[src/rtl/regfile_sequencer_if.sv]
// Signal bundles for regfile_sequencer: requester-side handshake and
// register-file-side initiator port.
interface regfile_sequencer_if;
  localparam int unsigned SEL_W = 5;
  localparam int unsigned DAT_W = 32;

  logic             wr_req;
  logic [SEL_W-1:0] wr_sel;
  logic [DAT_W-1:0] wr_dat;
  logic             wr_ready;
  logic             rd_req;
  logic [SEL_W-1:0] rd_sel1;
  logic [SEL_W-1:0] rd_sel2;
  logic             rd_ready;
  logic             rd_valid;
  logic [DAT_W-1:0] rd_dat1;
  logic [DAT_W-1:0] rd_dat2;

  modport master (
    output wr_req, wr_sel, wr_dat, rd_req, rd_sel1, rd_sel2,
    input  wr_ready, rd_ready, rd_valid, rd_dat1, rd_dat2
  );

  modport slave (
    input  wr_req, wr_sel, wr_dat, rd_req, rd_sel1, rd_sel2,
    output wr_ready, rd_ready, rd_valid, rd_dat1, rd_dat2
  );
endinterface

interface register_file_if;
  localparam int unsigned SEL_W = 5;
  localparam int unsigned DAT_W = 32;

  logic             WEN;
  logic [SEL_W-1:0] wsel;
  logic [DAT_W-1:0] wdat;
  logic [SEL_W-1:0] rsel1;
  logic [SEL_W-1:0] rsel2;
  logic [DAT_W-1:0] rdat1;
  logic [DAT_W-1:0] rdat2;

  modport master (
    output WEN, wsel, wdat, rsel1, rsel2,
    input  rdat1, rdat2
  );

  modport slave (
    input  WEN, wsel, wdat, rsel1, rsel2,
    output rdat1, rdat2
  );
endinterface

[src/rtl/regfile_sequencer.sv]
// Arbitrates a single-ported register file between buffered writes and reads,
// forwarding buffered data to reads and forcing drains when writes starve.
module regfile_sequencer (
  input  logic                CLK,
  input  logic                nRST,
  regfile_sequencer_if.slave  req,
  register_file_if.master     rf
);
  localparam int unsigned SEL_W   = 5;
  localparam int unsigned DAT_W   = 32;
  localparam int unsigned CNT_W   = 2;
  localparam int unsigned STARV_W = 3;
  localparam logic [STARV_W-1:0] STARV_LIMIT = STARV_W'(4);

  typedef struct packed {
    logic [SEL_W-1:0] sel;
    logic [DAT_W-1:0] dat;
  } wr_entry_t;

  typedef enum logic [1:0] {
    GRANT_IDLE  = 2'd0,
    GRANT_READ  = 2'd1,
    GRANT_DRAIN = 2'd2
  } grant_e;

  // Entry 0 is always the head of the buffer.
  wr_entry_t [1:0]    fifo_q, fifo_d;
  logic [CNT_W-1:0]   count_q, count_d;
  logic [STARV_W-1:0] starv_q, starv_d;
  logic               force_q, force_d;
  logic               rd_valid_q, rd_valid_d;
  logic [DAT_W-1:0]   rd_dat1_q, rd_dat1_d;
  logic [DAT_W-1:0]   rd_dat2_q, rd_dat2_d;

  grant_e grant;
  logic   wr_ready_c;
  logic   rd_ready_c;
  logic   push;

  // Newest buffered write wins over the register file; r0 always reads zero.
  function automatic logic [DAT_W-1:0] resolve(
    input logic [SEL_W-1:0] sel,
    input wr_entry_t [1:0]  fifo,
    input logic [CNT_W-1:0] cnt,
    input logic [DAT_W-1:0] file_dat
  );
    logic [DAT_W-1:0] r;
    r = file_dat;
    if (cnt >= CNT_W'(1) && fifo[0].sel == sel) r = fifo[0].dat;
    if (cnt == CNT_W'(2) && fifo[1].sel == sel) r = fifo[1].dat;
    if (sel == '0) r = '0;
    return r;
  endfunction

  assign wr_ready_c   = (count_q < CNT_W'(2));
  assign rd_ready_c   = wr_ready_c && !force_q;
  assign req.wr_ready = wr_ready_c;
  assign req.rd_ready = rd_ready_c;
  assign req.rd_valid = rd_valid_q;
  assign req.rd_dat1  = rd_dat1_q;
  assign req.rd_dat2  = rd_dat2_q;

  // Grant arbitration; reset forces IDLE so the file-side outputs read zero.
  always_comb begin
    grant = GRANT_IDLE;
    if (!nRST)                    grant = GRANT_IDLE;
    else if (count_q == CNT_W'(2)) grant = GRANT_DRAIN;
    else if (force_q)             grant = GRANT_DRAIN;
    else if (req.rd_req)          grant = GRANT_READ;
    else if (count_q != '0)       grant = GRANT_DRAIN;
  end

  always_comb begin
    rf.WEN   = 1'b0;
    rf.wsel  = '0;
    rf.wdat  = '0;
    rf.rsel1 = '0;
    rf.rsel2 = '0;
    case (grant)
      GRANT_READ: begin
        rf.rsel1 = req.rd_sel1;
        rf.rsel2 = req.rd_sel2;
      end
      GRANT_DRAIN: begin
        rf.WEN  = 1'b1;
        rf.wsel = fifo_q[0].sel;
        rf.wdat = fifo_q[0].dat;
      end
      default: ;
    endcase
  end

  always_comb begin
    fifo_d     = fifo_q;
    count_d    = count_q;
    starv_d    = starv_q;
    force_d    = force_q;
    rd_valid_d = 1'b0;
    rd_dat1_d  = rd_dat1_q;
    rd_dat2_d  = rd_dat2_q;
    push       = req.wr_req && wr_ready_c && (req.wr_sel != '0);

    // Reads resolve against entries present before this cycle's push.
    if (grant == GRANT_READ) begin
      rd_valid_d = 1'b1;
      rd_dat1_d  = resolve(req.rd_sel1, fifo_q, count_q, rf.rdat1);
      rd_dat2_d  = resolve(req.rd_sel2, fifo_q, count_q, rf.rdat2);
    end

    if (grant == GRANT_DRAIN) begin
      fifo_d[0] = fifo_q[1];
      count_d   = count_q - CNT_W'(1);
    end

    if (push) begin
      fifo_d[count_d[0]] = {req.wr_sel, req.wr_dat};
      count_d            = count_d + CNT_W'(1);
    end

    if (grant == GRANT_DRAIN || count_q == '0) starv_d = '0;
    else if (grant == GRANT_READ)              starv_d = starv_q + STARV_W'(1);

    if (grant == GRANT_DRAIN)        force_d = 1'b0;
    else if (starv_d == STARV_LIMIT) force_d = 1'b1;
  end

  always_ff @(posedge CLK or negedge nRST) begin
    if (!nRST) begin
      fifo_q     <= '0;
      count_q    <= '0;
      starv_q    <= '0;
      force_q    <= 1'b0;
      rd_valid_q <= 1'b0;
      rd_dat1_q  <= '0;
      rd_dat2_q  <= '0;
    end else begin
      fifo_q     <= fifo_d;
      count_q    <= count_d;
      starv_q    <= starv_d;
      force_q    <= force_d;
      rd_valid_q <= rd_valid_d;
      rd_dat1_q  <= rd_dat1_d;
      rd_dat2_q  <= rd_dat2_d;
    end
  end
endmodule

[src/flat_wrapper.sv]
// flat-port wrapper written by rule: the top's interface ports become plain ports
module regfile_sequencer_flat 
  (CLK, nRST, req_wr_req, req_wr_sel, req_wr_dat, req_rd_req, req_rd_sel1, req_rd_sel2, req_wr_ready, req_rd_ready, req_rd_valid, req_rd_dat1, req_rd_dat2, rf_WEN, rf_wsel, rf_wdat, rf_rsel1, rf_rsel2, rf_rdat1, rf_rdat2);
  regfile_sequencer_if req_i ();
  register_file_if rf_i ();
  input  logic CLK;
  input  logic nRST;
  input wire logic [$bits(req_i.wr_req)-1:0] req_wr_req;
  input wire logic [$bits(req_i.wr_sel)-1:0] req_wr_sel;
  input wire logic [$bits(req_i.wr_dat)-1:0] req_wr_dat;
  input wire logic [$bits(req_i.rd_req)-1:0] req_rd_req;
  input wire logic [$bits(req_i.rd_sel1)-1:0] req_rd_sel1;
  input wire logic [$bits(req_i.rd_sel2)-1:0] req_rd_sel2;
  output wire logic [$bits(req_i.wr_ready)-1:0] req_wr_ready;
  output wire logic [$bits(req_i.rd_ready)-1:0] req_rd_ready;
  output wire logic [$bits(req_i.rd_valid)-1:0] req_rd_valid;
  output wire logic [$bits(req_i.rd_dat1)-1:0] req_rd_dat1;
  output wire logic [$bits(req_i.rd_dat2)-1:0] req_rd_dat2;
  output wire logic [$bits(rf_i.WEN)-1:0] rf_WEN;
  output wire logic [$bits(rf_i.wsel)-1:0] rf_wsel;
  output wire logic [$bits(rf_i.wdat)-1:0] rf_wdat;
  output wire logic [$bits(rf_i.rsel1)-1:0] rf_rsel1;
  output wire logic [$bits(rf_i.rsel2)-1:0] rf_rsel2;
  input wire logic [$bits(rf_i.rdat1)-1:0] rf_rdat1;
  input wire logic [$bits(rf_i.rdat2)-1:0] rf_rdat2;
  assign req_i.wr_req = req_wr_req;
  assign req_i.wr_sel = req_wr_sel;
  assign req_i.wr_dat = req_wr_dat;
  assign req_i.rd_req = req_rd_req;
  assign req_i.rd_sel1 = req_rd_sel1;
  assign req_i.rd_sel2 = req_rd_sel2;
  assign req_wr_ready = req_i.wr_ready;
  assign req_rd_ready = req_i.rd_ready;
  assign req_rd_valid = req_i.rd_valid;
  assign req_rd_dat1 = req_i.rd_dat1;
  assign req_rd_dat2 = req_i.rd_dat2;
  assign rf_WEN = rf_i.WEN;
  assign rf_wsel = rf_i.wsel;
  assign rf_wdat = rf_i.wdat;
  assign rf_rsel1 = rf_i.rsel1;
  assign rf_rsel2 = rf_i.rsel2;
  assign rf_i.rdat1 = rf_rdat1;
  assign rf_i.rdat2 = rf_rdat2;
  regfile_sequencer u_core (.CLK(CLK), .nRST(nRST), .req(req_i), .rf(rf_i));
endmodule
[config.mk]
export PLATFORM = ihp-sg13g2
export DESIGN_NAME = regfile_sequencer_flat
export DESIGN_NICKNAME = d
export VERILOG_FILES = /design/src/rtl/regfile_sequencer_if.sv /design/src/rtl/regfile_sequencer.sv /design/src/flat_wrapper.sv
export SDC_FILE = /design/constraint.sdc
export NUM_CORES = 1
export LEC_CHECK = 0
export ABC_AREA = 1
export BUFFER_PORTS_ARGS = -buffer_cell sg13g2_buf_2
export CORE_MARGIN = 35
export CORE_UTILIZATION = 40
export CTS_BUF_LIST = sg13g2_buf_8
export CTS_CLUSTER_SIZE = 7
export DETAILED_ROUTE_END_ITERATION = 10
export GPL_TIMING_DRIVEN = 0
export PLACE_DENSITY = 0.66
export SYNTH_ARGS = -nofsm -noshare
export SYNTH_HDL_FRONTEND = slang
export SYNTH_SLANG_ARGS = --single-unit
[constraint.sdc]
create_clock -name CLK -period 1.27 [get_ports CLK]
set_clock_uncertainty 0.2 [all_clocks]
set_input_delay 0.127 -clock CLK [delete_from_list [all_inputs] [get_ports CLK]]
set_output_delay 0.127 -clock CLK [all_outputs]
set_load 0.005 [all_outputs]
[ihp-sg13g2_excerpts/config.mk]
# Excerpt of ihp-sg13g2/config.mk
# A value set with ?= is a default, which the design's own settings replace.
export DONT_USE_CELLS += \
sg13g2_lgcp_1 \
sg13g2_sighold \
sg13g2_slgcp_1 \
sg13g2_dfrbp_2
export IO_PLACER_V ?= Metal2
export IO_PLACER_H ?= Metal3
export CORE_MARGIN ?= 17.5
export PLACE_DENSITY ?= 0.65
export MIN_ROUTING_LAYER    ?= Metal2
export MAX_ROUTING_LAYER    ?= Metal5
[ihp-sg13g2_excerpts/tech.lef]
# Excerpt of ihp-sg13g2/lef/sg13g2_tech.lef
LAYER Metal1
  TYPE ROUTING ;
  DIRECTION HORIZONTAL ;
  PITCH 0.42 ;
  WIDTH 0.16 ;
END Metal1
LAYER Metal2
  TYPE ROUTING ;
  DIRECTION VERTICAL ;
  PITCH 0.48 ;
  WIDTH 0.20 ;
END Metal2
LAYER Metal3
  TYPE ROUTING ;
  DIRECTION HORIZONTAL ;
  PITCH 0.42 ;
  WIDTH 0.20 ;
END Metal3
LAYER Metal4
  TYPE ROUTING ;
  DIRECTION VERTICAL ;
  PITCH 0.48 ;
  WIDTH 0.20 ;
END Metal4
LAYER Metal5
  TYPE ROUTING ;
  DIRECTION HORIZONTAL ;
  PITCH 0.42 ;
  WIDTH 0.20 ;
END Metal5
# Excerpt of ihp-sg13g2/lef/sg13g2_stdcell.lef
SITE CoreSite
  CLASS CORE ;
  SIZE 0.48 BY 3.78 ;
END CoreSite
[ihp-sg13g2_excerpts/setRC.tcl]
# Excerpt of ihp-sg13g2/setRC.tcl
# Resistance in kohm and capacitance in pF, per um of wire. Final timing uses extracted values instead.
set_layer_rc -layer Metal2 -resistance 2.53519E-03 -capacitance 1.69121E-04
set_layer_rc -layer Metal3 -resistance 1.54329E-03 -capacitance 1.82832E-04
set_layer_rc -layer Metal4 -resistance 6.31424E-04 -capacitance 1.66454E-04
set_layer_rc -layer Metal5 -resistance 6.84051E-04 -capacitance 8.57431E-05
set_wire_rc -signal -resistance 2.07259E-03 -capacitance 1.73072E-04
set_wire_rc -clock -resistance 2.48603E-03 -capacitance 1.44812E-04
[ihp-sg13g2_excerpts/cells.lib]
/* An excerpt, not the whole library; the values are those that the flow read. It holds, for a
   selection of cell families, the type with the most total area after synthesis of run 1. It also
   covers part of the worst setup path after layout of run 1. Delay tables are given for some arcs
   of that path. Further tables are examples, with their first few index points only. Other cells,
   attributes and tables are omitted. */
/* ihp-sg13g2/lib/sg13g2_stdcell_typ_1p20V_25C.lib */
library (sg13g2_stdcell_typ_1p20V_25C) {
  delay_model : table_lookup;
  capacitive_load_unit (1,pf);
  leakage_power_unit : "1pW";
  time_unit : "1ns";
  voltage_unit : "1V";
  nom_temperature : 25;
  nom_voltage : 1.2;
  operating_conditions (sg13g2_stdcell_typ_1p20V_25C) {
    process : 1;
    temperature : 25;
    voltage : 1.2;
  }
  power_lut_template (POWER_7x7ds1) {
    variable_1 : input_transition_time;
    variable_2 : total_output_net_capacitance;
  }
  lu_table_template (TIMING_DELAY_7x7ds1) {
    variable_1 : input_net_transition;
    variable_2 : total_output_net_capacitance;
  }
  power_lut_template (passive_POWER_7x1ds1) {
    variable_1 : input_transition_time;
  }
  cell (sg13g2_buf_1) {
    area : 7.2576;
    cell_leakage_power : 110.317;
    pin (X) {
      direction : "output";
      function : "A";
      max_capacitance : 0.3;
    }
    pin (A) {
      direction : "input";
      capacitance : 0.00226339;
    }
  }
  cell (sg13g2_buf_2) {
    area : 9.072;
    pin (X) {
      direction : "output";
      function : "A";
      max_capacitance : 0.6;
      timing () {
        related_pin : "A";
        timing_sense : positive_unate;
        timing_type : combinational;
        cell_rise (TIMING_DELAY_7x7ds1) {
          index_1 ("0.0186, 0.0966, 0.174, 0.3294, 0.6408, 1.263, 2.5074");
          index_2 ("0.001, 0.0468, 0.078, 0.1296, 0.216, 0.36, 0.6");
          values ( \
            "0.0560683, 0.126202, 0.169967, 0.241918, 0.362315, 0.562233, 0.895548", \
            "0.0935084, 0.164723, 0.20844, 0.280341, 0.400506, 0.601202, 0.934418", \
            "0.117733, 0.190429, 0.234213, 0.306203, 0.42641, 0.626761, 0.960431", \
            "0.152792, 0.229717, 0.272788, 0.344359, 0.46425, 0.664215, 0.997503", \
            "0.200937, 0.287749, 0.330368, 0.401223, 0.520785, 0.719891, 1.05289", \
            "0.26609, 0.368462, 0.411913, 0.48229, 0.601108, 0.800279, 1.13212", \
            "0.354724, 0.48041, 0.528316, 0.600564, 0.719995, 0.917843, 1.24889" \
          );
        }
      }
    }
    pin (A) {
      direction : "input";
      capacitance : 0.00261926;
    }
  }
  cell (sg13g2_dfrbpq_1) {
    area : 48.9888;
    cell_leakage_power : 510.516;
    pin (Q) {
      direction : "output";
      function : "IQ";
      max_capacitance : 0.3;
    }
    pin (CLK) {
      direction : "input";
      capacitance : 0.00276968;
      internal_power () {
        rise_power (passive_POWER_7x1ds1) {
          index_1 ("0.0186, 0.0966");
          values ( \
            "0.0110468, 0.0106605" \
          );
        }
      }
    }
    pin (D) {
      direction : "input";
      capacitance : 0.00141962;
    }
    pin (RESET_B) {
      direction : "input";
      capacitance : 0.00508666;
    }
    ff (IQ,IQN) {
      clear : "RESET_B'";
      clocked_on : "CLK";
      next_state : "D";
    }
  }
  cell (sg13g2_nand2_1) {
    area : 7.2576;
    cell_leakage_power : 81.2456;
    pin (Y) {
      direction : "output";
      function : "!(A*B)";
      max_capacitance : 0.3;
      internal_power () {
        related_pin : "B";
        rise_power (POWER_7x7ds1) {
          index_1 ("0.0186, 0.0966");
          index_2 ("0.001, 0.0234");
          values ( \
            "0.00191815, 0.00206323", \
            "0.00176814, 0.00192937" \
          );
        }
      }
    }
    pin (A) {
      direction : "input";
      capacitance : 0.00288593;
    }
    pin (B) {
      direction : "input";
      capacitance : 0.00297812;
    }
  }
  cell (sg13g2_nand2_2) {
    area : 10.8864;
    pin (Y) {
      direction : "output";
      function : "!(A*B)";
      max_capacitance : 0.6;
      timing () {
        related_pin : "B";
        timing_sense : negative_unate;
        timing_type : combinational;
        cell_rise (TIMING_DELAY_7x7ds1) {
          index_1 ("0.0186, 0.0966, 0.174, 0.3294, 0.6408, 1.263, 2.5074");
          index_2 ("0.001, 0.0468, 0.078, 0.1296, 0.216, 0.36, 0.6");
          values ( \
            "0.0246127, 0.0903247, 0.133784, 0.205462, 0.325464, 0.525477, 0.858124", \
            "0.0487727, 0.133504, 0.17829, 0.250165, 0.370137, 0.570481, 0.902809", \
            "0.0611994, 0.168046, 0.21761, 0.292105, 0.412426, 0.612261, 0.945095", \
            "0.0776601, 0.22231, 0.28416, 0.370306, 0.49817, 0.700453, 1.03333", \
            "0.0970966, 0.301209, 0.384331, 0.496352, 0.649772, 0.871069, 1.21215", \
            "0.117837, 0.402762, 0.52099, 0.672913, 0.87744, 1.15228, 1.53852", \
            "0.135257, 0.528177, 0.697817, 0.918504, 1.20165, 1.57283, 2.06489" \
          );
        }
      }
    }
    pin (A) {
      direction : "input";
      capacitance : 0.00559162;
    }
    pin (B) {
      direction : "input";
      capacitance : 0.00571313;
    }
  }
  cell (sg13g2_nor2_1) {
    area : 7.2576;
    cell_leakage_power : 82.9235;
    pin (Y) {
      direction : "output";
      function : "!(A+B)";
      max_capacitance : 0.3;
    }
    pin (A) {
      direction : "input";
      capacitance : 0.00304068;
    }
    pin (B) {
      direction : "input";
      capacitance : 0.00291906;
    }
  }
  cell (sg13g2_o21ai_1) {
    area : 9.072;
    cell_leakage_power : 126.64;
    pin (Y) {
      direction : "output";
      function : "!((A1+A2)*B1)";
      max_capacitance : 0.3;
    }
    pin (A1) {
      direction : "input";
      capacitance : 0.00337155;
    }
    pin (A2) {
      direction : "input";
      capacitance : 0.0033406;
    }
    pin (B1) {
      direction : "input";
      capacitance : 0.00320963;
    }
  }
  cell (sg13g2_xnor2_1) {
    area : 14.5152;
    pin (Y) {
      direction : "output";
      function : "!(A^B)";
      max_capacitance : 0.3;
      timing () {
        related_pin : "B";
        timing_sense : non_unate;
        timing_type : combinational;
        cell_fall (TIMING_DELAY_7x7ds1) {
          index_1 ("0.0186, 0.0966, 0.174, 0.3294, 0.6408, 1.263, 2.5074");
          index_2 ("0.001, 0.0234, 0.039, 0.0648, 0.108, 0.18, 0.3");
          values ( \
            "0.0417193, 0.137047, 0.201079, 0.306714, 0.483506, 0.778165, 1.26886", \
            "0.0675306, 0.173567, 0.238452, 0.344595, 0.521668, 0.816716, 1.30723", \
            "0.0833229, 0.204682, 0.272579, 0.380088, 0.557519, 0.852631, 1.3439", \
            "0.103702, 0.256029, 0.332223, 0.44697, 0.62826, 0.924057, 1.41522", \
            "0.127592, 0.335639, 0.429565, 0.561897, 0.759877, 1.06631, 1.56026", \
            "0.154377, 0.452272, 0.576103, 0.743953, 0.978479, 1.3217, 1.84264", \
            "0.190643, 0.607598, 0.784516, 1.01205, 1.31491, 1.73413, 2.3301" \
          );
        }
      }
    }
    pin (A) {
      direction : "input";
      capacitance : 0.00562179;
    }
    pin (B) {
      direction : "input";
      capacitance : 0.00508831;
    }
  }
}
; ---- Yosys cells after proc, flatten, opt, wreduce, memory -nomap -nowiden
; Index checks and enable logic that the tools add are counted.
[totals]
regBits = 145
in_bits = 115
output_inout_bits = 115
elab_cells = 69
[classes]
addsub = 3
n_lt_le_gt_ge = 4
eq_ne = 8
muxes = 28
reduce_logical = 16
[op_table]
columns = operator, count
row1 = 32-bit 2-to-1 mux, 7
row2 = 37-bit 2-to-1 mux, 3
row3 = 74-bit bitwise mux, 1
row4 = 37-bit demux with 1-bit select, 1
row5 = 5-bit equality test, 4
row6 = 5-bit 2-to-1 mux, 3
row7 = 2-bit 2-to-1 mux, 7
row8 = 5-bit zero test, 2
row9 = 1-bit logical AND, 8
row10 = 3-bit 2-to-1 mux, 2
row11 = 5-bit nonzero test, 1
row12 = "2-bit equality test, second input constant", 2
row13 = 1-bit 2-to-1 mux, 4
row14 = 2-bit nonzero test, 2
row15 = "3-bit by 1-bit adder with 3-bit output, second input constant", 1
row16 = "3-bit equality test, second input constant", 1
row17 = "2-bit by 1-bit adder with 2-bit output, second input constant", 1
row18 = "2-bit by 1-bit equality test with 1-bit output, second input constant", 1
row19 = "2-bit by 1-bit >= comparator with 1-bit output, second input constant", 1
row20 = 2-bit zero test, 1
row21 = "1-bit by 2-bit < comparator with 1-bit output, second input constant", 1
row22 = "2-bit < comparator, second input constant", 1
row23 = "2-bit by 1-bit subtractor with 2-bit output, second input constant", 1
row24 = "1-bit >= comparator, second input constant", 1
row25 = 2 further kinds, 2

; ---- Depth between registers and ports, before layout
; Gate-level depths: netlist of run 1.
[depth]
word_depth = 14
depth_mapped = 12
depth_no_buf = 10

; ---- Worst setup path after synthesis of run 1
; No wires, ideal clock.
[synth_path]
kind = flip-flop to flip-flop
start = reg u_core.count_q[0]
end = reg u_core.fifo_q[46] in the netlist's numbering
setup_time_ns = 0.127
arrival_ns = 0.999
required_time_ns = 0.943
slack_ns = -0.056
path_stages_with_launch = 12
n_path_buf = 3
period_less_slack_ns = 1.326
cell_sequence = dfrbpq_1 inv_2 nand2_1 nand3_1 nand2_2 xnor2_1 nor2b_1 buf_1 buf_8 buf_4 nand2_1 o21ai_1
[synth_via]
elab_chain_len = 13
word_cells_on_any_way = 19
classes_between = add/sub: 1 / order compare: 3 / eq/ne: 2 / mux: 9 / reduce/logical: 4
[synth_rtl]
columns = item, line_no
row1 = from (decl), regfile_sequencer.sv:28  ; logic [CNT_W-1:0] count_q, count_d;
row2 = from (signal assigned), regfile_sequencer.sv:138  ; count_q <= count_d;
row3 = 2-bit nonzero test, regfile_sequencer.sv:70  ; else if (count_q != '0) grant = GRANT_DRAIN;
row4 = 2-bit 2-to-1 mux, regfile_sequencer.sv:70
row5 = 2-bit 2-to-1 mux, regfile_sequencer.sv:69  ; else if (req.rd_req) grant = GRANT_READ;
row6 = 2-bit 2-to-1 mux, regfile_sequencer.sv:68  ; else if (force_q) grant = GRANT_DRAIN;
row7 = 2-bit 2-to-1 mux, regfile_sequencer.sv:67  ; else if (count_q == CNT_W'(2)) grant = GRANT_DRAIN;
row8 = 2-bit 2-to-1 mux, regfile_sequencer.sv:66  ; if (!nRST) grant = GRANT_IDLE;
row9 = 2-bit equality test, regfile_sequencer.sv:110  ; if (grant == GRANT_DRAIN) begin
row10 = 2-bit 2-to-1 mux, regfile_sequencer.sv:110
row11 = 1-bit by 2-bit < comparator with 1-bit output (not written as such) or 1-bit >= comparator (tied branches), regfile_sequencer.sv:116  ; fifo_d[count_d[0]] = {req.wr_sel, req.wr_dat};
row12 = 1-bit logical AND (not written as such), regfile_sequencer.sv:116
row13 = 37-bit 2-to-1 mux (not written as such), regfile_sequencer.sv:116
row14 = 37-bit demux with 1-bit select, regfile_sequencer.sv:116
row15 = 74-bit bitwise mux, regfile_sequencer.sv:116
row16 = to (signal assigned), regfile_sequencer.sv:137  ; fifo_q <= fifo_d;
row17 = to (decl), regfile_sequencer.sv:27  ; wr_entry_t [1:0] fifo_q, fifo_d;
; Parallel ways exist; a longest one is shown, timed or not.
; A chain may end at the register's enable or synchronous reset.

; ---- Worst setup path in the final report of run 1
[layout_path]
start = reg u_core.count_q[0]
end = reg u_core.fifo_q[38] in the netlist's numbering
; Same word-level chain as after synthesis.

; ---- The excerpt's cells in the synthesized netlist of run 1
[synth_cells_by_type]
columns = cell_type, count, area_um2
row1 = dfrbpq_1, 145, 7103.4
row2 = nand2_1, 398, 2888.5
row3 = nor2_1, 66, 479.0
row4 = o21ai_1, 42, 381.0
row5 = buf_1, 52, 377.4
row6 = buf_2, 16, 145.2
row7 = xnor2_1, 6, 87.1
row8 = nand2_2, 1, 10.9
row9 = other types (10), 335, 2944.8
row10 = all cells, 1061, 14417.2

; ---- Slew, load and delay along the final worst setup path of run 1
; With extracted wires. A load is pins plus wire; the timer also models wire resistance, so a delay can differ from the table's value at that load.
[layout_path_start]
kind = flip-flop to flip-flop
launch_clk_at_ns = 0.3060
[layout_path_arcs]
columns = cell_type, arc, edges, wire_delay_in_ns, input_transition_ns, fanout, load_cap_pF, arc_delay_ns
row1 = dfrbpq_2, CLK -> Q, rise -> rise, 0.0000, 0.0274, 3, 0.0244, 0.2083
row2 = inv_4, A -> Y, rise -> fall, 0.0002, 0.0612, 2, 0.0089, 0.0310
row3 = nand2_2, A -> Y, fall -> rise, 0.0000, 0.0199, 2, 0.0119, 0.0366
row4 = nand3_1, A -> Y, rise -> fall, 0.0002, 0.0401, 2, 0.0132, 0.1266
row5 = nand2_2, B -> Y, fall -> rise, 0.0001, 0.1291, 4, 0.0227, 0.0984
row6 = buf_1, A -> X, rise -> rise, 0.0000, 0.0755, 1, 0.0064, 0.0899
row7 = xnor2_1, B -> Y, rise -> fall, 0.0001, 0.0369, 3, 0.0116, 0.0940
row8 = buf_1, A -> X, fall -> fall, 0.0000, 0.0864, 2, 0.0108, 0.1059
row9 = nor2b_1, A -> Y, fall -> rise, 0.0002, 0.0435, 1, 0.0095, 0.0944
row10 = buf_2, A -> X, rise -> rise, 0.0001, 0.0965, 3, 0.0164, 0.1173
row11 = buf_1, A -> X, rise -> rise, 0.0001, 0.0458, 1, 0.0036, 0.0691
row12 = buf_1, A -> X, rise -> rise, 0.0000, 0.0256, 1, 0.0121, 0.0851
row13 = buf_8, A -> X, rise -> rise, 0.0001, 0.0574, 3, 0.0303, 0.0861
row14 = buf_8, A -> X, rise -> rise, 0.0005, 0.0294, 8, 0.0473, 0.0790
row15 = nand2_1, A -> Y, rise -> fall, 0.0003, 0.0358, 1, 0.0061, 0.0575
row16 = o21ai_1, B1 -> Y, fall -> rise, 0.0001, 0.0478, 1, 0.0051, 0.0506
[layout_path_end]
arrival_ns = 1.7380
required_time_ns = 1.2421
slack_ns = -0.4959

==> qor.txt, run 1 <==
Status - complete, but fails checks
Failing checks - hold timing, fanout limit, setup timing
Register bit total from synthesis - 145
Remaining DRCs - 0
Sum of routed wire length over all layers - 52400 µm
Std-Cell Rows - 49
Crit path top cell by count - sg13g2_buf_1
Power density relative to cell area - 1040 nW/µm²
Library cell used as clock root buffer - sg13g2_buf_8
Overall Power - 24.1 mW
Via density per instance - 5.82
I/O pin cnt - 230
CP endpoint kind - flip-flop
Fraction of the yosys area taken by sequential cells - 49.3%
Antenna violations before repair - 1
Largest delay contributor family on the critical path - buffers and inverters
Arrival time worst endpoint - 1740 ps
Multi-input gate area - 6620 µm²
CP Cell Sequence - inv_4, nand2_2, nand3_1, nand2_2, buf_1, xnor2_1, buf_1, nor2b_1, buf_2, buf_1, buf_1, buf_8, buf_8, nand2_1, o21ai_1
Number of detailed-routing iterations run before antenna repair - 5
Clock Pin Slew Worst Setup and Hold Paths - 30 ps
Most used cells in the layout excluding fill and tap cells - sg13g2_nand2_1 (378), sg13g2_buf_2 (277), sg13g2_nand3_1 (209), sg13g2_dfrbpq_1 (139), sg13g2_dlygate4sd3_1 (106)
Die height - 260 µm
Worst setup path class - reg2reg
Initial core utilization - 41.1%
Final setup violation count - 191
Critical Path Fanout Max - 8
Final antenna-violating net count - 0
Yosys warning count - 1
Max-Cap Viols - 0
Total standard cell area after synthesis - 14400 µm²
Tcrit/Tclk final - 139%
Standard cell area after detailed placement - 17200 µm²
Number of buffers added on ports - 229
Global placer's final weighted congestion - 0.562
Slew headroom - 90.1%
Remaining Overflow, GRT - 0
Global-route wire length before repair - 74900 µm
Required time worst endpoint - 1240 ps
RSZ-0062 raised after global routing - yes
X dimension of the die - 260 µm
Total via count in the routed design - 9554
Gate count of the mapped netlist - 1061
Final net count - 1743
Die area - 67500 µm²
Share of cells above drive strength 1 - 30.8%
Fmax - 0.566 GHz
Transition time of the tightest slew-check pin - 248 ps
Register area - 7110 µm²
Final period demand of the worst path - 1770 ps
Number of unique standard cell types used by synthesis - 18
Via count of the first global-routing pass - 9641
Static power due to leakage - 970 nW
CTS tree - built
Final design area excluding fillers - 23200 µm²
Final setup slack of the worst path - -496 ps
Detail Placement HPWL - 38400 µm
Number of hold violations in the final report - 1
Commonest non-fill, non-tap cell in the layout - sg13g2_nand2_1
Pins over their slew limit - 0
Starting DRT DRC Count - 641
Metal2 layer wirelength in the final routing - 26500 µm
Largest vdd supply drop - 20.0 mV
Slowest cell delay on critical path - 210 ps
Post-CTS Hold Fix Bufs - 106
Slowest CP cell - sg13g2_dfrbpq_2
Average size of a mapped cell - 13.6 µm²
Metal4 WL - 3450 µm
Sort of element at the start of the critical path - flip-flop
Post-route worst hold slack - -167 ps
Area inside the core boundary - 35100 µm²
Pin count of the biggest net entering global routing - 17
Detailed-routed wire length on Metal3 - 22400 µm
All-layer global routing usage - 9.90%
Number of max-fanout violations in the final report - 1
Area Growth Syn to Fin - 61.1%
Number of CTS-inserted buffers - 49
HP Class - in2reg
Clock net sink count - 145
Syn nets - 1176
CTS max path bufs - 3
Layout fillers - 1709
Taps Inserted - 0
Clock latency on the worst-skew pair - 310 ps
H-tree depth - 5
Buffers plus inverters on the worst setup path - 8
Avg WL per Cell - 31.9 µm
==> where the power goes <==
part           switching [mW]  internal, mW
clock                    1.56          2.86
sequential               1.03          9.27
combinational            4.37          4.98
total                    6.96          17.1
==> tightest hold or removal path: stages <==
cell            delay (ps)
sg13g2_buf_2            60
sg13g2_nand2_1          60
sg13g2_nor3_2           60
==> per-stage QoR <==
step / setup slack (ps) / util (%) / cells / hold WS (ps) / setup TNS [ps]
2_1_floorplan: -6.70 / - / 1061 / 24.0 / -293
3_3_place_gp: -2200 / 47.0 / 1290 / 81.1 / -529760
3_5_place_dp: -1680 / 49.0 / 1385 / 82.7 / -236590
4_1_cts: -428 / 65.4 / 1639 / -191 / -65780
5_1_grt: -583 / 66.2 / 1642 / -189 / -85330
6_report: -496 / 66.2 / 1642 / -167 / -65280
==> worst paths after layout <==
| kind | slack [ps] | to | depth (start not counted) | from |
|---|---|---|---|---|
| setup / recovery | -500 | u_core.fifo_q[38] | 15 | u_core.count_q[0] |
| hold / removal | -170 | u_core.req.rd_valid | 3 | req_rd_req |
| setup reg to reg | -500 | u_core.fifo_q[38] | 15 | u_core.count_q[0] |
| hold reg to reg | 90 | u_core.req.rd_dat2[6] | 2 | u_core.req.rd_dat2[6] |
| max in group asynchronous | 40 | u_core.fifo_q[16] | 5 | nRST |
| min in group asynchronous | 70 | u_core.fifo_q[39] | 2 | nRST |
==> kinds of logic after synthesis <==
group / synth area share, %
and+or+nand+nor: 39.8
buffers and inverters: 6.61
AOI/OAI and AO/OA: 3.02
DFF: 49.3
xor gates and xnor gates: 1.31
==> layout make-up <==
class	count	area share, %
clock buffer	49	4.97
inverter	53	1.30
buffer	72	5.43
timing repair buffer	521	28.8
antenna	1	0.0234
clock inverter	15	0.351
sequential	145	30.6
multi-input combinational	786	28.5
==> cell usage after synthesis <==
library cell / number / share of area, %
sg13g2_nand2_1: 398 / 20
sg13g2_nand3_1: 209 / 13
sg13g2_dfrbpq_1: 145 / 49
sg13g2_nor2_1: 66 / 3.3
sg13g2_buf_1: 52 / 2.6
sg13g2_inv_1: 52 / 2.0
sg13g2_nor2b_1: 43 / 2.7
sg13g2_o21ai_1: 42 / 2.6
sg13g2_buf_2: 16 / 1.0
sg13g2_buf_4: 8 / 0.81
sg13g2_nor3_1: 7 / 0.44
sg13g2_xor2_1: 7 / 0.70
sg13g2_a21oi_1: 6 / 0.38
sg13g2_xnor2_1: 6 / 0.60
sg13g2_buf_8: 1 / 0.16
sg13g2_inv_2: 1 / 0.050
sg13g2_nand2_2: 1 / 0.076
sg13g2_nand2b_1: 1 / 0.063
==> layer usage <==
metal	GRT usage, %	part of all wire, %	up-vias
Metal1	-	-	4658
Metal2	24.3	51	4489
Metal3	15.2	43	397
Metal4	1.14	6.6	10
Metal5	0	0.11	-
==> timing repair <==
action	CTS	global route
pin swaps	53	14
hold endpoints to repair	148	1
endpoints found under the setup margin	193	254
resized for setup	296	74
setup buffers	95	19
==> flip-flops by register name (all words and copies together), names as in the netlist <==
register             count
u_core.req.rd_dat2      32
u_core.count_q           2
u_core.req.rd_dat1      32
u_core.force_q           1
u_core.req.rd_valid      1
u_core.fifo_q           74
u_core.starv_q           3
Power figures use the tool's default switching activity.
==> run 2, diff against run 1 <==
Settings changed: CELL_PAD_IN_SITES_DETAIL_PLACEMENT from default to 0, CELL_PAD_IN_SITES_GLOBAL_PLACEMENT from default to 1, CORE_UTILIZATION 40 to 38, PLACE_DENSITY 0.66 to default, PLACE_DENSITY_LB_ADDON from default to 0.1, REMOVE_ABC_BUFFERS from default to 1.
==> qor.txt, run 2 (synthesized netlist as in run 1, its figures left out) <==
RSZ-0062 raised after global routing - yes (unchanged)
Reg-to-reg endpoint - u_core.force_q (was u_core.fifo_q[38])
Fin cells - 1624 (was 1642)
Via count of the first global-routing pass - 9533 (was 9641)
Antenna violations before repair - 0 (was 1)
Share of cells above drive strength 1 - 41.9% (was 30.8%)
Register bank with the most flops - u_core.fifo_q (unchanged)
Clock Pin Slew Worst Setup and Hold Paths - 30 ps (about the same)
Sort of element at the start of the critical path - flip-flop (unchanged)
Ant. Diodes - 0 (was 1)
Reg2Reg Setup Slack - -450 ps (was -500 ps)
Largest vdd supply drop - 21.4 mV (was 20.0 mV)
Detail Placement HPWL - 40300 µm (was 38400 µm)
Commonest non-fill, non-tap cell in the layout - sg13g2_buf_2 (was sg13g2_nand2_1)
Launch point of the worst reg-to-reg path - u_core.count_q[0] (unchanged)
Worst setup path class - reg2reg (unchanged)
I/O pin cnt - 230 (unchanged)
Crit path top cell by count - sg13g2_buf_1 (unchanged)
Fmax - 0.580 GHz (was 0.566 GHz)
Pins over their slew limit - 0 (unchanged)
CTS max path bufs - 3 (unchanged)
Critical Path Fanout Max - 3 (was 8)
Standard cell area after detailed placement - 16800 µm² (was 17200 µm²)
Final core utilization - 67.1% (was 66.2%)
Via density per instance - 5.68 (was 5.82)
Number of buffers added on ports - 229 (unchanged)
Arrival time worst endpoint - 1710 ps (was 1740 ps)
Post-CTS Hold Fix Bufs - 102 (was 106)
Overall Power - 25.7 mW (was 24.1 mW)
Final setup slack of the worst path - -455 ps (was -496 ps)
Remaining DRCs - 0 (unchanged)
Power density relative to cell area - 1040 nW/µm² (about the same)
Remaining Overflow, GRT - 0 (unchanged)
Pin count of the biggest net entering global routing - 17 (unchanged)
Library cell used as clock root buffer - sg13g2_buf_8 (unchanged)
Area Growth Syn to Fin - 70.9% (was 61.1%)
Status - complete, but fails checks (unchanged)
Max-Cap Viols - 0 (unchanged)
Number of detailed-routing iterations run before antenna repair - 5 (unchanged)
Number of flip-flops in the largest register - 74 (unchanged)
H-tree depth - 5 (unchanged)
Failing checks - hold timing, fanout limit, setup timing (unchanged)
Most used cells in the layout excluding fill and tap cells - sg13g2_buf_2 (255), sg13g2_nand2_1 (221), sg13g2_nand3_1 (209), sg13g2_nand2_2 (178), sg13g2_dfrbpq_1 (137) (was sg13g2_nand2_1 (378), sg13g2_buf_2 (277), sg13g2_nand3_1 (209), sg13g2_dfrbpq_1 (139), sg13g2_dlygate4sd3_1 (106))
Final period demand of the worst path - 1720 ps (was 1770 ps)
Slowest cell delay on critical path - 210 ps (about the same)
Final antenna-violating net count - 0 (unchanged)
Post-route worst hold slack - -87.3 ps (was -167 ps)
Min-Delay Path Depth - 3 (unchanged)
Final net count - 1726 (was 1743)
CP endpoint kind - flip-flop (unchanged)
Number of max-fanout violations in the final report - 1 (unchanged)
Required time worst endpoint - 1260 ps (was 1240 ps)
Initial core utilization - 39.2% (was 41.1%)
Static power due to leakage - 1010 nW (was 970 nW)
Clock latency on the worst-skew pair - 310 ps (about the same)
HP Class - in2reg (unchanged)
Global-route wire length before repair - 77800 µm (was 74900 µm)
Worst Reg-to-Reg Cells - 17 (was 15)
Final design area excluding fillers - 24600 µm² (was 23200 µm²)
Std-Cell Rows - 50 (was 49)
Number of CTS-inserted buffers - 49 (unchanged)
Final setup violation count - 192 (was 191)
Number of cells in the design after placement - 1351 (was 1385)
Number of hold violations in the final report - 1 (unchanged)
Die height - 265 µm (was 260 µm)
CTS tree - built (unchanged)
HP Start - req_rd_req (unchanged)
Transition time of the tightest slew-check pin - 310 ps (was 248 ps)
Die area - 70100 µm² (was 67500 µm²)
Clock net sink count - 145 (unchanged)
Slew headroom - 87.6% (was 90.1%)
Sum of routed wire length over all layers - 55700 µm (was 52400 µm)
Avg WL per Cell - 34.3 µm (was 31.9 µm)
X dimension of the die - 265 µm (was 260 µm)
Slowest CP cell - sg13g2_dfrbpq_2 (unchanged)
Destination of the worst hold path - u_core.req.rd_valid (unchanged)
CP Cell Sequence - inv_4, nand2_2, nand3_1, buf_1, buf_1, buf_1, buf_1, buf_1, buf_1, buf_1, buf_1, a21oi_2, nand2_2, nor2b_2, nor2b_1, nand2_1, nand2_1 (was inv_4, nand2_2, nand3_1, nand2_2, buf_1, xnor2_1, buf_1, nor2b_1, buf_2, buf_1, buf_1, buf_8, buf_8, nand2_1, o21ai_1)
Area inside the core boundary - 36700 µm² (was 35100 µm²)
Tcrit/Tclk final - 136% (was 139%)
Total via count in the routed design - 9223 (was 9554)
Global placer's final weighted congestion - 0.555 (was 0.562)
All-layer global routing usage - 10.1% (was 9.90%)
Taps Inserted - 0 (unchanged)
Starting DRT DRC Count - 516 (was 641)
## run 2: cell count changes in the layout (fill, tap and decap cells not counted), moves of 20 or more
cell and change:
sg13g2_nand2_2 +157, sg13g2_buf_1 -20, sg13g2_buf_2 -22, sg13g2_buf_16 +24, sg13g2_nand2_1 -157
## run 2: layout make-up
cell class              instances  area [µm²]
multi-input cells             786        7210
repair buffers                576        8770
clock inverters                15        81.6
flip-flops and latches        145        7120
fillers                      1818       12100
inverters                      53         301
clock buffers                  49        1160
## run 2: per-stage QoR
stage                      TNS, ps  setup slack [ps]
after floorplan            -343480             -2840
after global placement    -1399630             -8090
after detailed placement   -309820             -2110
after CTS                   -59530              -402
after global routing        -78210              -564
final                       -64450              -455
## run 2: worst max-delay path: cells and delay by family, from the launching register on
kind	cells	cell delay, ps
buf+inv	9	630
compound gates	1	110
flops	1	210
simple gates	7	460
## run 2: worst max path at each step
stage	to	from	slack, ps	depth (start not counted)
3_5_place_dp	u_core.req.rd_dat1[25]	nRST	-2110	17
6_report	u_core.force_q	u_core.count_q[0]	-450	17
3_3_place_gp	u_core.count_q[1]	nRST	-8090	5
4_1_cts	u_core.fifo_q[43]	u_core.count_q[0]	-400	16
5_1_grt	u_core.force_q	u_core.count_q[0]	-560	17
2_1_floorplan	u_core.count_q[1]	u_core.count_q[0]	-2840	7
## run 2: metal layers
layer   vias up  global-route usage, %  wire [µm]
Metal1     4625                      -          -
Metal2     4316                   24.2      28300
Metal3      282                   16.4      24900
Metal4        0                  0.434       2380
Metal5        -                      0          0
## run 2: timing repair
item | 4_1_cts | 5_1_grt
endpoints found under the hold margin | 141 | 1
pin swaps | 11 | 14
gates cloned | 0 | 0
gates resized for setup | 511 | 124
setup endpoints to repair | 217 | 192
setup buffers | 93 | 32
## run 2: power breakdown
part           switching, mW  total, mW  internal (mW)
sequential             0.911       10.2           9.27
clock                   1.59       4.45           2.86
combinational           5.04       11.1           6.01
total                   7.55       25.7           18.1
==> run 3, diff against run 2 <==
Settings changed: ABC_AREA 1 to default, CORE_UTILIZATION 38 to 39.
==> qor.txt, run 3 <==
Taps Inserted - 0 (unchanged)
Detailed-routed wire length on Metal3 - 20500 µm (was 24900 µm)
Global placer's final weighted congestion - 0.576 (was 0.555)
Max-Cap Viols - 0 (unchanged)
Most area-hungry cell type in the Yosys netlist - sg13g2_dfrbpq_1 (unchanged)
Pin count of the biggest net entering global routing - 17 (unchanged)
Static power due to leakage - 997 nW (was 1010 nW)
CTS max path bufs - 3 (unchanged)
Power density relative to cell area - 1050 nW/µm² (was 1040 nW/µm²)
Metal4 WL - 986 µm (was 2380 µm)
Register area - 7120 µm² (unchanged)
Library cell used as clock root buffer - sg13g2_buf_8 (unchanged)
Pins over their slew limit - 0 (unchanged)
Worst setup path class - reg2out (was reg2reg)
Layout fillers - 1638 (was 1818)
Crit path top cell by count - sg13g2_buf_8 (was sg13g2_buf_1)
Dominant cell by count in the synthesized netlist - sg13g2_nand3_1 (was sg13g2_nand2_1)
Fmax - 0.636 GHz (was 0.580 GHz)
Sum of routed wire length over all layers - 44200 µm (was 55700 µm)
Via count of the first global-routing pass - 7391 (was 9533)
Required time worst endpoint - 940 ps (was 1260 ps)
Register bank with the most flops - u_core.fifo_q (unchanged)
Commonest non-fill, non-tap cell in the layout - sg13g2_buf_2 (unchanged)
I/O pin cnt - 230 (unchanged)
CP Cell Sequence - or2_2, a21oi_2, nor2_2, buf_8, buf_8, buf_8, and2_1, buf_2 (was inv_4, nand2_2, nand3_1, buf_1, buf_1, buf_1, buf_1, buf_1, buf_1, buf_1, buf_1, a21oi_2, nand2_2, nor2b_2, nor2b_1, nand2_1, nand2_1)
Setup tns final - -42440 ps (was -64450 ps)
X dimension of the die - 254 µm (was 265 µm)
CP endpoint kind - primary output (was flip-flop)
Worst Reg-to-Reg Cells - 11 (was 17)
Area inside the core boundary - 33400 µm² (was 36700 µm²)
Clock latency on the worst-skew pair - 310 ps (about the same)
HP Class - in2async (was in2reg)
H-tree depth - 5 (unchanged)
Launch point of the worst reg-to-reg path - u_core.count_q[0] (unchanged)
Via density per instance - 5.91 (was 5.68)
Number of detailed-routing iterations run before antenna repair - 4 (was 5)
Share of cells above drive strength 1 - 35.1% (was 41.9%)
Share of the synthesized area in the top cell type - 53.6% (was 49.3%)
Die area - 64700 µm² (was 70100 µm²)
Reg2Reg Setup Slack - -300 ps (was -450 ps)
Number of buffers added on ports - 229 (unchanged)
Avg WL per Cell - 37.0 µm (was 34.3 µm)
Starting DRT DRC Count - 406 (was 516)
Std-Cell Rows - 48 (was 50)
Largest vdd supply drop - 15.3 mV (was 21.4 mV)
Transition time of the tightest slew-check pin - 263 ps (was 310 ps)
Critical Path Fanout Max - 8 (was 3)
Final core utilization - 63.5% (was 67.1%)
Slowest cell delay on critical path - 200 ps (was 210 ps)
Final net count - 1297 (was 1726)
Dominant synthesized flop cell - sg13g2_dfrbpq_1 (unchanged)
Most instantiated cells after synthesis - sg13g2_nand3_1 (196), sg13g2_dfrbpq_1 (145), sg13g2_mux2_1 (111), sg13g2_nand2_1 (67), sg13g2_and2_1 (45) (was sg13g2_nand2_1 (398), sg13g2_nand3_1 (209), sg13g2_dfrbpq_1 (145), sg13g2_nor2_1 (66))
Overall Power - 22.3 mW (was 25.7 mW)
Initial core utilization - 39.6% (was 39.2%)
Number of hold violations in the final report - 0 (was 1)
Area Growth Syn to Fin - 60.1% (was 70.9%)
Ant. Diodes - 0 (unchanged)
Remaining DRCs - 0 (unchanged)
Metal2 layer wirelength in the final routing - 22700 µm (was 28300 µm)
Slowest CP cell - sg13g2_dfrbpq_2 (unchanged)
Fin cells - 1195 (was 1624)
Remaining Overflow, GRT - 0 (unchanged)
Number of CTS-inserted buffers - 49 (unchanged)
Yosys warning count - 1 (unchanged)
Clock net sink count - 145 (unchanged)
Post-route worst hold slack - 22.2 ps (was -87.3 ps)
Average size of a mapped cell - 19.7 µm² (was 13.6 µm²)
Detail Placement HPWL - 33100 µm (was 40300 µm)
Status - complete, but fails checks (unchanged)
Multi-input gate area - 5300 µm² (was 7210 µm²)
Final setup slack of the worst path - -303 ps (was -455 ps)
Total via count in the routed design - 7059 (was 9223)
Final antenna-violating net count - 0 (unchanged)
Uppermost signal routing layer after detailed routing - Metal4 (unchanged)
Die height - 254 µm (was 265 µm)
Leading cell types by total area after synthesis - sg13g2_dfrbpq_1 (54%), sg13g2_mux2_1 (15%), sg13g2_nand3_1 (13%) (was sg13g2_dfrbpq_1 (49%), sg13g2_nand2_1 (20%), sg13g2_nand3_1 (13%))
CTS tree - built (unchanged)
Final period demand of the worst path - 1570 ps (was 1720 ps)
Slew headroom - 89.5% (was 87.6%)
Tcrit/Tclk final - 124% (was 136%)
Number of flip-flops in the largest register - 74 (unchanged)
RSZ-0062 raised after global routing - yes (unchanged)
All-layer global routing usage - 8.60% (was 10.1%)
Buffers plus inverters on the worst setup path - 4 (was 9)
Gate count of the mapped netlist - 674 (was 1061)
Number of cells in the design after placement - 951 (was 1351)
Global-route wire length before repair - 61600 µm (was 77800 µm)
Failing checks - fanout limit, setup timing (was hold timing, fanout limit, setup timing)
Register bit total from synthesis - 145 (unchanged)
Clock Pin Slew Worst Setup and Hold Paths - 30 ps (about the same)
Antenna violations before repair - 0 (unchanged)
Largest delay contributor family on the critical path - buffers and inverters (unchanged)
Total standard cell area after synthesis - 13300 µm² (was 14400 µm²)
Number of max-fanout violations in the final report - 1 (unchanged)
Sort of element at the start of the critical path - flip-flop (unchanged)
Number of unique standard cell types used by synthesis - 27 (was 18)
Fraction of the yosys area taken by sequential cells - 53.6% (was 49.3%)
Most used cells in the layout excluding fill and tap cells - sg13g2_buf_2 (242), sg13g2_nand3_1 (196), sg13g2_dfrbpq_1 (137), sg13g2_mux2_1 (111), sg13g2_dlygate4sd3_1 (103) (was sg13g2_buf_2 (255), sg13g2_nand2_1 (221), sg13g2_nand3_1 (209), sg13g2_nand2_2 (178), sg13g2_dfrbpq_1 (137))
Arrival time worst endpoint - 1250 ps (was 1710 ps)
Final setup violation count - 191 (was 192)
Reg-to-reg endpoint - u_core.req.rd_dat2[17] (was u_core.force_q)
[run 3: cell count changes after synthesis, sizes merged, moves of 5 or more]
cell   previous run  this run
nor2             66         7
o21ai            42         2
nor4              0         5
inv              53         6
and2              0        45
buf              77        57
nand2           399        67
mux2              0       111
nand3           209       196
nor2b            43         1
nor3              7         2
[run 3: stage by stage]
| step | instance area [µm²] | worst slack, ps |
|---|---|---|
| floorplan | 12400 | -2170 |
| global placement | 14500 | -7050 |
| detailed placement | 15300 | -2320 |
| CTS | 20400 | -298 |
| global route | 21200 | -388 |
| finish | 21200 | -303 |
[run 3: per-layer routing]
metal	vias up	global-route usage, %
Metal5	-	0
Metal4	0	0.249
Metal3	127	14.6
Metal2	3435	20.1
Metal1	3497	-
[run 3: worst max path at each step]
stage,startpoint,end,cells after the start,slack [ps]
floorplan,u_core.count_q[0],u_core.req.rd_dat1[0],5,-2170
global placement,nRST,u_core.req.rd_dat2[3],5,-7050
detailed placement,nRST,u_core.req.rd_dat2[31],16,-2320
CTS,u_core.count_q[0],rf_wdat[17],8,-300
global route,u_core.count_q[0],rf_wdat[17],8,-390
finish,u_core.count_q[0],rf_wdat[15],8,-300
[run 3: logic make-up after synthesis]
family | synth area share, %
buffers and inverters | 6.53
DFF | 53.6
AOI/OAI and AO/OA | 0.657
and+or+nand+nor | 22.3
xor gates and xnor gates | 1.75
muxes | 15.2
[run 3: final cells by class]
| type | instances | share of cell area [%] |
|---|---|---|
| repair buffers | 514 | 35.4 |
| flip-flops and latches | 145 | 33.5 |
| clock inverters | 15 | 0.385 |
| inverters | 6 | 0.222 |
| clock buffers | 49 | 5.44 |
| multi-input cells | 466 | 25.0 |
[run 3: repair_timing]
| action | 4_1_cts | 5_1_grt |
|---|---|---|
| setup endpoints to repair | 196 | 192 |
| gates resized for setup | 261 | 59 |
| endpoints found under the hold margin | 142 | 2 |
| hold buffers | 103 | 1 |
| setup buffers | 53 | 41 |
| pin swaps | 112 | 29 |
| cloned | 0 | 0 |
[run 3: where the power goes]
group          switching, mW  internal [mW]
Combinational           2.87           4.74
Clock                   1.54           2.86
Sequential             0.967           9.34
Total                   5.38           16.9
